--- src/rtl/mandelbrot_frame_scheduler.sv ---
// Frame sequencer for one mandelbrot pixel engine: shadows the frame config, issues one run per pixel
// and streams the results through a small FWFT FIFO. Define MANDELBROT_PERF_EN to add frame_cycles.

module mandelbrot_frame_scheduler #(
    parameter int BITWIDTH   = 10,
    parameter int CTRWIDTH   = 7,
    parameter int WIDTH      = 320,
    parameter int HEIGHT     = 240,
    parameter int FIFO_DEPTH = 4,
    parameter int PERF_WIDTH = 24
) (
    input  logic                clk,
    input  logic                rst_n,
    input  logic                frame_start,
    input  logic                auto_restart,
    input  logic [BITWIDTH-1:0] cfg_cr_offset,
    input  logic [BITWIDTH-1:0] cfg_ci_offset,
    input  logic [1:0]          cfg_scaling,
    input  logic [CTRWIDTH-1:0] cfg_max_ctr,
    input  logic [1:0]          cfg_ctr_select,
    output logic                eng_reset,
    output logic                eng_run,
    input  logic                eng_running,
    input  logic                eng_finished,
    input  logic [3:0]          eng_ctr,
    output logic [BITWIDTH-1:0] eng_cr_offset,
    output logic [BITWIDTH-1:0] eng_ci_offset,
    output logic [1:0]          eng_scaling,
    output logic [CTRWIDTH-1:0] eng_max_ctr,
    output logic [1:0]          eng_ctr_select,
    output logic                pix_valid,
    input  logic                pix_ready,
    output logic [3:0]          pix_data,
    output logic                pix_first,
    output logic                pix_last,
    output logic                busy,
    output logic [7:0]          frame_count,
    output logic                err
`ifdef MANDELBROT_PERF_EN
    ,
    output logic [PERF_WIDTH-1:0] frame_cycles
`endif
);

    localparam int NPIX = WIDTH * HEIGHT;
    localparam int PW   = (NPIX > 1) ? $clog2(NPIX) : 1;
    localparam int AW   = $clog2(FIFO_DEPTH);
    localparam int CW   = AW + 1;
    localparam logic [PW-1:0] LAST_PIX = PW'(NPIX - 1);

    if (FIFO_DEPTH < 2 || (FIFO_DEPTH & (FIFO_DEPTH - 1)) != 0) begin : g_bad_depth
        $error("FIFO_DEPTH must be a power of two and at least 2");
    end
    if (PERF_WIDTH < 1) begin : g_bad_perf
        $error("PERF_WIDTH must be at least 1");
    end

    typedef enum logic [2:0] {
        S_IDLE,
        S_LOAD,
        S_ISSUE,
        S_WAIT_START,
        S_WAIT_DONE
    } state_e;

    typedef struct packed {
        logic       first;
        logic       last;
        logic [3:0] ctr;
    } pix_t;

    state_e                state_q, state_d;
    logic [BITWIDTH-1:0]   cr_q, ci_q;
    logic [1:0]            scaling_q, ctr_select_q;
    logic [CTRWIDTH-1:0]   max_ctr_q;
    logic [PW-1:0]         pix_cnt_q, pix_cnt_d;
    logic [7:0]            frame_cnt_q;
    logic                  err_q, err_d;
    logic                  eng_reset_q;
    logic [AW-1:0]         wr_ptr_q, rd_ptr_q;
    logic [CW-1:0]         count_q, count_d;
    pix_t                  mem_q [FIFO_DEPTH];
    pix_t                  head;

    logic latch, clr_err, push, pop, frame_end, is_last;

    assign is_last = (pix_cnt_q == LAST_PIX);
    assign pop     = pix_valid & pix_ready;

    always_comb begin
        // NOTE: every signal driven here gets a default first, so no path can infer a latch.
        state_d   = state_q;
        pix_cnt_d = pix_cnt_q;
        latch     = 1'b0;
        clr_err   = 1'b0;
        eng_run   = 1'b0;
        push      = 1'b0;
        frame_end = 1'b0;
        case (state_q)
            S_IDLE: begin
                if (frame_start) begin
                    latch   = 1'b1;
                    clr_err = 1'b1;
                    state_d = S_LOAD;
                end
            end
            S_LOAD: state_d = S_ISSUE;
            S_ISSUE: begin
                // Only one pixel is ever in flight, so a free slot now is still free at its push.
                if (count_q < CW'(FIFO_DEPTH)) begin
                    eng_run = 1'b1;
                    state_d = S_WAIT_START;
                end
            end
            S_WAIT_START: begin
                if (eng_running) state_d = S_WAIT_DONE;
            end
            S_WAIT_DONE: begin
                if (!eng_running) begin
                    push = 1'b1;
                    if (is_last) begin
                        frame_end = 1'b1;
                        if (auto_restart) begin
                            latch   = 1'b1;
                            state_d = S_LOAD;
                        end else begin
                            state_d = S_IDLE;
                        end
                    end else begin
                        pix_cnt_d = pix_cnt_q + PW'(1);
                        state_d   = S_ISSUE;
                    end
                end
            end
            default: state_d = S_IDLE;
        endcase
        if (latch) pix_cnt_d = '0;
    end

    always_comb begin
        err_d = err_q;
        if (clr_err)                               err_d = 1'b0;
        else if (push && (eng_finished != is_last)) err_d = 1'b1;
        count_d = count_q + CW'(push) - CW'(pop);
    end

    // NOTE: sequential state uses non-blocking assignments so every register samples pre-edge values.
    always_ff @(posedge clk or negedge rst_n) begin
        if (!rst_n) begin
            state_q      <= S_IDLE;
            cr_q         <= '0;
            ci_q         <= '0;
            scaling_q    <= '0;
            max_ctr_q    <= '0;
            ctr_select_q <= '0;
            pix_cnt_q    <= '0;
            frame_cnt_q  <= '0;
            err_q        <= 1'b0;
            eng_reset_q  <= 1'b1;
            wr_ptr_q     <= '0;
            rd_ptr_q     <= '0;
            count_q      <= '0;
        end else begin
            state_q     <= state_d;
            pix_cnt_q   <= pix_cnt_d;
            err_q       <= err_d;
            eng_reset_q <= 1'b0;
            count_q     <= count_d;
            if (latch) begin
                cr_q         <= cfg_cr_offset;
                ci_q         <= cfg_ci_offset;
                scaling_q    <= cfg_scaling;
                max_ctr_q    <= cfg_max_ctr;
                ctr_select_q <= cfg_ctr_select;
            end
            if (frame_end) frame_cnt_q <= frame_cnt_q + 8'd1;
            if (push)      wr_ptr_q    <= wr_ptr_q + AW'(1);
            if (pop)       rd_ptr_q    <= rd_ptr_q + AW'(1);
        end
    end

    // NOTE: the pixel array has no reset; count_q alone says which entries are valid.
    always_ff @(posedge clk) begin
        if (push) mem_q[wr_ptr_q] <= '{first: (pix_cnt_q == '0), last: is_last, ctr: eng_ctr};
    end

    assign head           = mem_q[rd_ptr_q];
    assign pix_valid      = (count_q != '0);
    assign pix_data       = head.ctr;
    assign pix_first      = head.first;
    assign pix_last       = head.last;
    assign busy           = (state_q != S_IDLE);
    assign frame_count    = frame_cnt_q;
    assign err            = err_q;
    assign eng_reset      = eng_reset_q;
    assign eng_cr_offset  = cr_q;
    assign eng_ci_offset  = ci_q;
    assign eng_scaling    = scaling_q;
    assign eng_max_ctr    = max_ctr_q;
    assign eng_ctr_select = ctr_select_q;

`ifdef MANDELBROT_PERF_EN
    // frame_cycles reports busy cycles from the LOAD cycle through the frame-end cycle inclusive.
    logic [PERF_WIDTH-1:0] cyc_q, cyc_inc, frame_cycles_q;

    assign cyc_inc = (cyc_q == '1) ? cyc_q : cyc_q + PERF_WIDTH'(1);

    always_ff @(posedge clk or negedge rst_n) begin
        if (!rst_n) begin
            cyc_q          <= '0;
            frame_cycles_q <= '0;
        end else begin
            if (latch)     cyc_q <= '0;
            else if (busy) cyc_q <= cyc_inc;
            if (frame_end) frame_cycles_q <= cyc_inc;
        end
    end

    assign frame_cycles = frame_cycles_q;
`endif

endmodule

--- config.mk ---
export PLATFORM = asap7
export DESIGN_NAME = mandelbrot_frame_scheduler
export DESIGN_NICKNAME = d
export VERILOG_FILES = /design/src/rtl/mandelbrot_frame_scheduler.sv
export SDC_FILE = /design/constraint.sdc
export NUM_CORES = 1
export LEC_CHECK = 0
export BUFFER_PORTS_ARGS = -buffer_cell BUFx2_ASAP7_75t_R
export CORE_ASPECT_RATIO = 1.2
export CORE_UTILIZATION = 49
export CORNER = BC
export CTS_CLUSTER_SIZE = 14
export DETAILED_ROUTE_END_ITERATION = 10
export PLACE_DENSITY = 0.73
export SKIP_CTS_REPAIR_TIMING = 1
export SLEW_MARGIN = 10
export SYNTH_ARGS = -nofsm -noshare
export SYNTH_HDL_FRONTEND = slang
export SYNTH_SLANG_ARGS = --single-unit
--- constraint.sdc ---
# times in ps, capacitances in fF
create_clock -name clk -period 265 [get_ports clk]
set_input_delay 13.25 -clock clk [delete_from_list [all_inputs] [get_ports clk]]
set_output_delay 13.25 -clock clk [all_outputs]
set_load 1 [all_outputs]
==> reports/metrics.cfg, run 1 <==
[run_status]
status=complete, but fails checks
violations=negative hold slack

[critical_path]
slowest_delay_ps=58
cp_top_family=simple AND/OR/NAND/NOR gates
cp_max_fo=31
cp.required_ps=300
arrival_ps=274
cp_slowest_cell=DFFASRHQNx1
critical_path.endpoint_type=flip-flop
crit_path_end=eng_max_ctr[2]$_DFFE_PN0P_
worstPathCellList=AND4x1 > AND2x2 > AND5x1 > BUFx3 > OA21x2 > AO21x1
critPathBufInv=1
critical_path_class=reg -> reg
crit_path_start_kind=flip-flop
cp-startpoint=pix_cnt_q[12]$_DFFE_PN0P_
r2r-end=eng_max_ctr[2]$_DFFE_PN0P_
worstReg2RegStart=pix_cnt_q[12]$_DFFE_PN0P_
worstRegToRegCells=6
path_depth=6
ff2ff_setup_slack_ps=26

[drt]
first_iter_violations=118
ant_nets=0
wl_mm=1.39
dr.pass1.iters=4
avgRoutedWirePerCell_um=1.70
post_drt_via_cell_ratio=6.33
vias=5161
drc=0

[finish]
drive_gt1_share_pct=43.7
diodes=0
fillers=677
nets=759
area_growth_pct=29.8

[job]
cap_violations=0

[clock_network]
root_buffer=BUFx4
clk_path_buf_depth=2
clk_pin_slew_worst_paths_ps=21
htreeDepth=3
clk_latency_ps=49
cts_tree=built
cts_buffers=9
cts.sink_count=92

[yosys]
synthFlopType=DFFASRHQNx1
ys_types=33
syn-instance-count=476
syn_area_um2=66.9
yosys.area.top_type_share_pct=38.5
synth_seq_cells=92
ys_top_cells_by_area=DFFASRHQNx1 (39%), DFFHQNx1 (10%), OA21x2 (8.2%)
ys_async_sr_fraction_pct=73.9
yosysTopAreaCell=DFFASRHQNx1
ys_seq_area_share_pct=49.0
syn_avg_cell_area_um2=0.141
yosysWarnings=1
synth_common_cells=DFFASRHQNx1 (68), INVx1 (68), OA21x2 (54)

[grt]
grt_use_total_pct=8.54
first_global_vias=4506
overflow=0
grt_start_max_net_pins=39
grt_pass1_wl_mm=2.10

[timing]
setup_ws_ps=25.8
finalSetupViolations=0
rsz0062_at_grt=no
setup-tns-final_ps=0
relSlewSlack_pct=62.8
finalCritPeriodShare_pct=90.3
hold_ws_ps=-1.39
max_slew.worst_pin.slew_ps=119
final-hold-violation-count=2
max_freq_ghz=4.18
skew_ps=3.52
finalCriticalPeriod_ps=239
maxSlewViolCount=0

[placement]
gp_congestion=0.554
io_buffers=91
place_hpwl_um=974
pre_cts_slack_ps=30.3

[floorplanning]
start_util_pct=49.5
rows=47
fp.dieH_um=14.8
die_area_um2=187
die-width_um=12.7
io_pins=92
design.core.area_um2=135

[power]
p_per_area_nw_per_um2=25800
cellLeakagePower_nw=45.4
ir_drop_mv=12.4

[min_path]
min_path_type=in -> async

## worst min-delay path by stage
stage          slack, ps                       endpoint       start
2_1_floorplan        -13            eng_reset$_DFF_PN1_       rst_n
3_3_place_gp          34          mem_q[2][0]$_DFFE_PP_  eng_ctr[0]
3_5_place_dp          34          mem_q[1][0]$_DFFE_PP_  eng_ctr[0]
4_1_cts              -20          mem_q[3][0]$_DFFE_PP_  eng_ctr[0]
5_1_grt                2        rd_ptr_q[1]$_DFFE_PN0P_   pix_ready
6_report              -1  eng_ctr_select[1]$_DFFE_PN0P_       rst_n
## worst min-delay path, cell delays in order
cell	delay, ps
BUFx2	10
BUFx2	11
BUFx2	38
## through the flow
step	utilization (%)	cells	cell area (um^2)	hold slack, ps	power (mW)
final	64.3	815	86.8	-1.39	2.24
after global placement	58.2	717	78.6	34.2	1.82
after global routing	64.3	815	86.8	1.88	2.31
after floorplan	-	543	69.8	-12.5	1.60
after detailed placement	58.2	717	78.6	34.3	1.84
after CTS	59.9	733	80.8	-19.8	2.22
## logic make-up after synthesis
family | Yosys count | synth area share, %
and+or+nand+nor | 129 | 17.8
adders and majority gates | 1 | 0.305
other | 2 | 0.131
buffers and inverters | 98 | 7.91
xor gates and xnor gates | 21 | 5.06
DFF | 92 | 49.0
AOI/OAI and AO/OA | 133 | 19.8
## flip-flops by register name, indices dropped and copies added, names as in the netlist, 3 cells and up
name,flops
mem_q,24
eng_cr_offset,10
state_q,3
pix_cnt_q,17
count_q,3
eng_max_ctr,7
eng_ci_offset,10
frame_count,8
## power by group
group	internal [mW]	total [mW]	switching (mW)
logic	0.548	0.998	0.449
registers	0.741	0.853	0.112
clock network	0.204	0.391	0.187
## cell type report
class                           instances  area, um^2  share of cell area, %
Timing Repair Buffer                  191        14.2                   16.4
Clock inverter                          3       0.292                  0.336
Inverter                               69        3.03                   3.49
Sequential cell                        92        32.8                   37.8
Tap cell                               94        2.74                   3.16
Multi-Input combinational cell        284        28.7                   33.1
Clock buffer                           13        1.98                   2.28
Tie cell                               69        3.02                   3.48
## metal layers
layer	part of all wire [%]	wire [um]	vias up	global-route usage, %
M1	-	-	1981	-
M2	32	449	2816	17.3
M3	54	755	288	18.1
M4	8.4	116	76	2.90
M5	4.8	67	0	3.29
M6	0	0	0	0
M7	0	0	-	0
## cells in the final DEF, fill, tap and decap left out, types with 5 or more instances in the layout
master	n
OR4x1	8
BUFx4	9
OA21x2	54
OA211x2	12
OR3x1	18
DFFASRHQNx1	68
AND2x2	13
BUFx2	174
INVx1	68
DFFHQNx1	24
TIEHIx1	68
OAI21x1	10
BUFx3	17
OR5x1	5
AO21x1	53
NAND2x1	33
AND4x1	7
OR2x2	8
AND3x1	17
XNOR2x2	16
NOR2x1	14
Power figures use the tool's default switching activity.
==> inputs of run 2 (changes only) <==
--- a/config.mk
+++ b/config.mk
@@ -7,12 +7,11 @@
 export LEC_CHECK = 0
 export BUFFER_PORTS_ARGS = -buffer_cell BUFx2_ASAP7_75t_R
 export CORE_ASPECT_RATIO = 1.2
-export CORE_UTILIZATION = 49
+export CORE_UTILIZATION = 57
 export CORNER = BC
 export CTS_CLUSTER_SIZE = 14
 export DETAILED_ROUTE_END_ITERATION = 10
-export PLACE_DENSITY = 0.73
-export SKIP_CTS_REPAIR_TIMING = 1
+export PLACE_DENSITY = 0.82
 export SLEW_MARGIN = 10
 export SYNTH_ARGS = -nofsm -noshare
 export SYNTH_HDL_FRONTEND = slang
==> reports/metrics.cfg, run 2 (synthesized netlist as in run 1, its figures left out) <==
[finish]
drive_gt1_share_pct=43.9
top_register=mem_q
final_cells=810
post-route-util_pct=75.5
diodes=0
reg_top3=mem_q (24), pix_cnt_q (17)
mostFrequentLayoutCell=BUFx2
largest_reg_flops=24
nets=762
area_growth_pct=28.8
fillers=563
final_cell_mix=BUFx2 (178), INVx1 (68), DFFASRHQNx1 (68), TIEHIx1 (68), OA21x2 (54)

[placement]
place_hpwl_um=936
io_buffers=91
gp_congestion=0.593
dp.cells=710

[timing]
final-hold-violation-count=0
max_slew.worst_pin.slew_ps=86.8
setup-tns-final_ps=0
hold_ws_ps=3.56
skew_ps=2.85
finalSetupViolations=0
maxSlewViolCount=0
finalCritPeriodShare_pct=95.8
max_freq_ghz=3.94
relSlewSlack_pct=72.9
finalCriticalPeriod_ps=254
rsz0062_at_grt=no

[grt]
grt_pass1_wl_mm=2.26
grt_start_max_net_pins=40
first_global_vias=5003
grt_use_total_pct=10.5
overflow=0

[critical_path]
slowest_delay_ps=61
crit_path_start_kind=flip-flop
worstPathCellList=OR4x1 > NOR2x1 > AND5x1 > NOR2x1 > BUFx6f > OA211x2
cp_max_fo=39
critPathBufInv=1
path_depth=6
arrival_ps=297
cp.required_ps=309
critical_path_class=reg -> reg
cp_top_family=simple AND/OR/NAND/NOR gates
worstRegToRegCells=6
ff2ff_setup_slack_ps=11
critical_path.endpoint_type=flip-flop
cpMostUsedCell=NOR2x1
cp_slowest_cell=DFFASRHQNx1
cp-startpoint=pix_cnt_q[1]$_DFFE_PN0P_
worstReg2RegStart=pix_cnt_q[1]$_DFFE_PN0P_

[clock_network]
post_cts_resized=0
root_buffer=BUFx4
cts_tree=built
htreeDepth=3
cts-hold-fix-buffers=84
postCtsSetupBuffers=0
clk_pin_slew_worst_paths_ps=20
cts_buffers=9
clk_path_buf_depth=2
cts.sink_count=92
clk_latency_ps=48

[power]
p_per_area_nw_per_um2=24800
ir_drop_mv=15.7
cellLeakagePower_nw=45.0

[floorplanning]
rows=43
start_util_pct=58.6
design.core.area_um2=114
fp.dieH_um=13.9
die_area_um2=165
io_pins=92
die-width_um=11.9

[min_path]
min_from=pix_ready
min_path_type=in -> reg
whs_path_depth=4

[run_status]
status=finished clean

[drt]
first_iter_violations=138
wl_m4_um=158
wl_m2_um=440
m3_length_um=714
avgRoutedWirePerCell_um=1.69
post_drt_via_cell_ratio=6.39
drc=0
ant_nets=0
wl_mm=1.37
vias=5172
dr.pass1.iters=4

[job]
cap_violations=0

run 2: worst register-to-register path, stage by stage, from the launching register on:
cell,delay [ps]
DFFASRHQNx1,61
OR4x1,38
NOR2x1,13
AND5x1,34
NOR2x1,29
BUFx6f,33
OA211x2,43
run 2: cell type report:
type / count / area [um^2] / share of cell area, %
clock buffer: 14 / 1.37 / 1.59
clock inverter: 2 / 0.146 / 0.169
inverter: 69 / 3.03 / 3.52
multi-input combinational: 284 / 28.7 / 33.4
sequential: 92 / 32.8 / 38.1
tap: 86 / 2.51 / 2.91
tie: 69 / 3.02 / 3.50
timing repair buffer: 194 / 14.5 / 16.9
run 2: path summary, 6_finish.rpt:
path / to
min in group asynchronous: eng_reset$_DFF_PN1_
setup reg to reg: pix_cnt_q[11]$_DFFE_PN0P_
hold reg to reg: err$_DFFE_PN0P_
setup / recovery: pix_cnt_q[11]$_DFFE_PN0P_
max in group asynchronous: pix_cnt_q[15]$_DFFE_PN0P_
hold / removal: rd_ptr_q[1]$_DFFE_PN0P_
run 2: per-stage QoR:
stage | instance area (um^2) | setup WS, ps | power (mW)
2_1_floorplan | 69.8 | 17.2 | 1.60
3_3_place_gp | 78.5 | 22.0 | 1.81
3_5_place_dp | 78.5 | 19.7 | 1.83
4_1_cts | 86.1 | 15.1 | 2.14
5_1_grt | 86.1 | 4.29 | 2.21
6_report | 86.1 | 11.1 | 2.13
run 2: power by group:
group | internal [mW] | switching (mW) | total, mW
clock | 0.118 | 0.167 | 0.285
sequential | 0.742 | 0.116 | 0.858
combinational | 0.548 | 0.442 | 0.991
total | 1.41 | 0.725 | 2.13
run 2: per-layer routing:
metal	track usage, %	up-vias	part of all wire (%)
M2	21.6	2775	32
M5	3.54	2	3.9
M1	-	1988	-
M6	0	0	0
M4	3.94	59	12
M3	22.4	348	52
M7	0	-	0
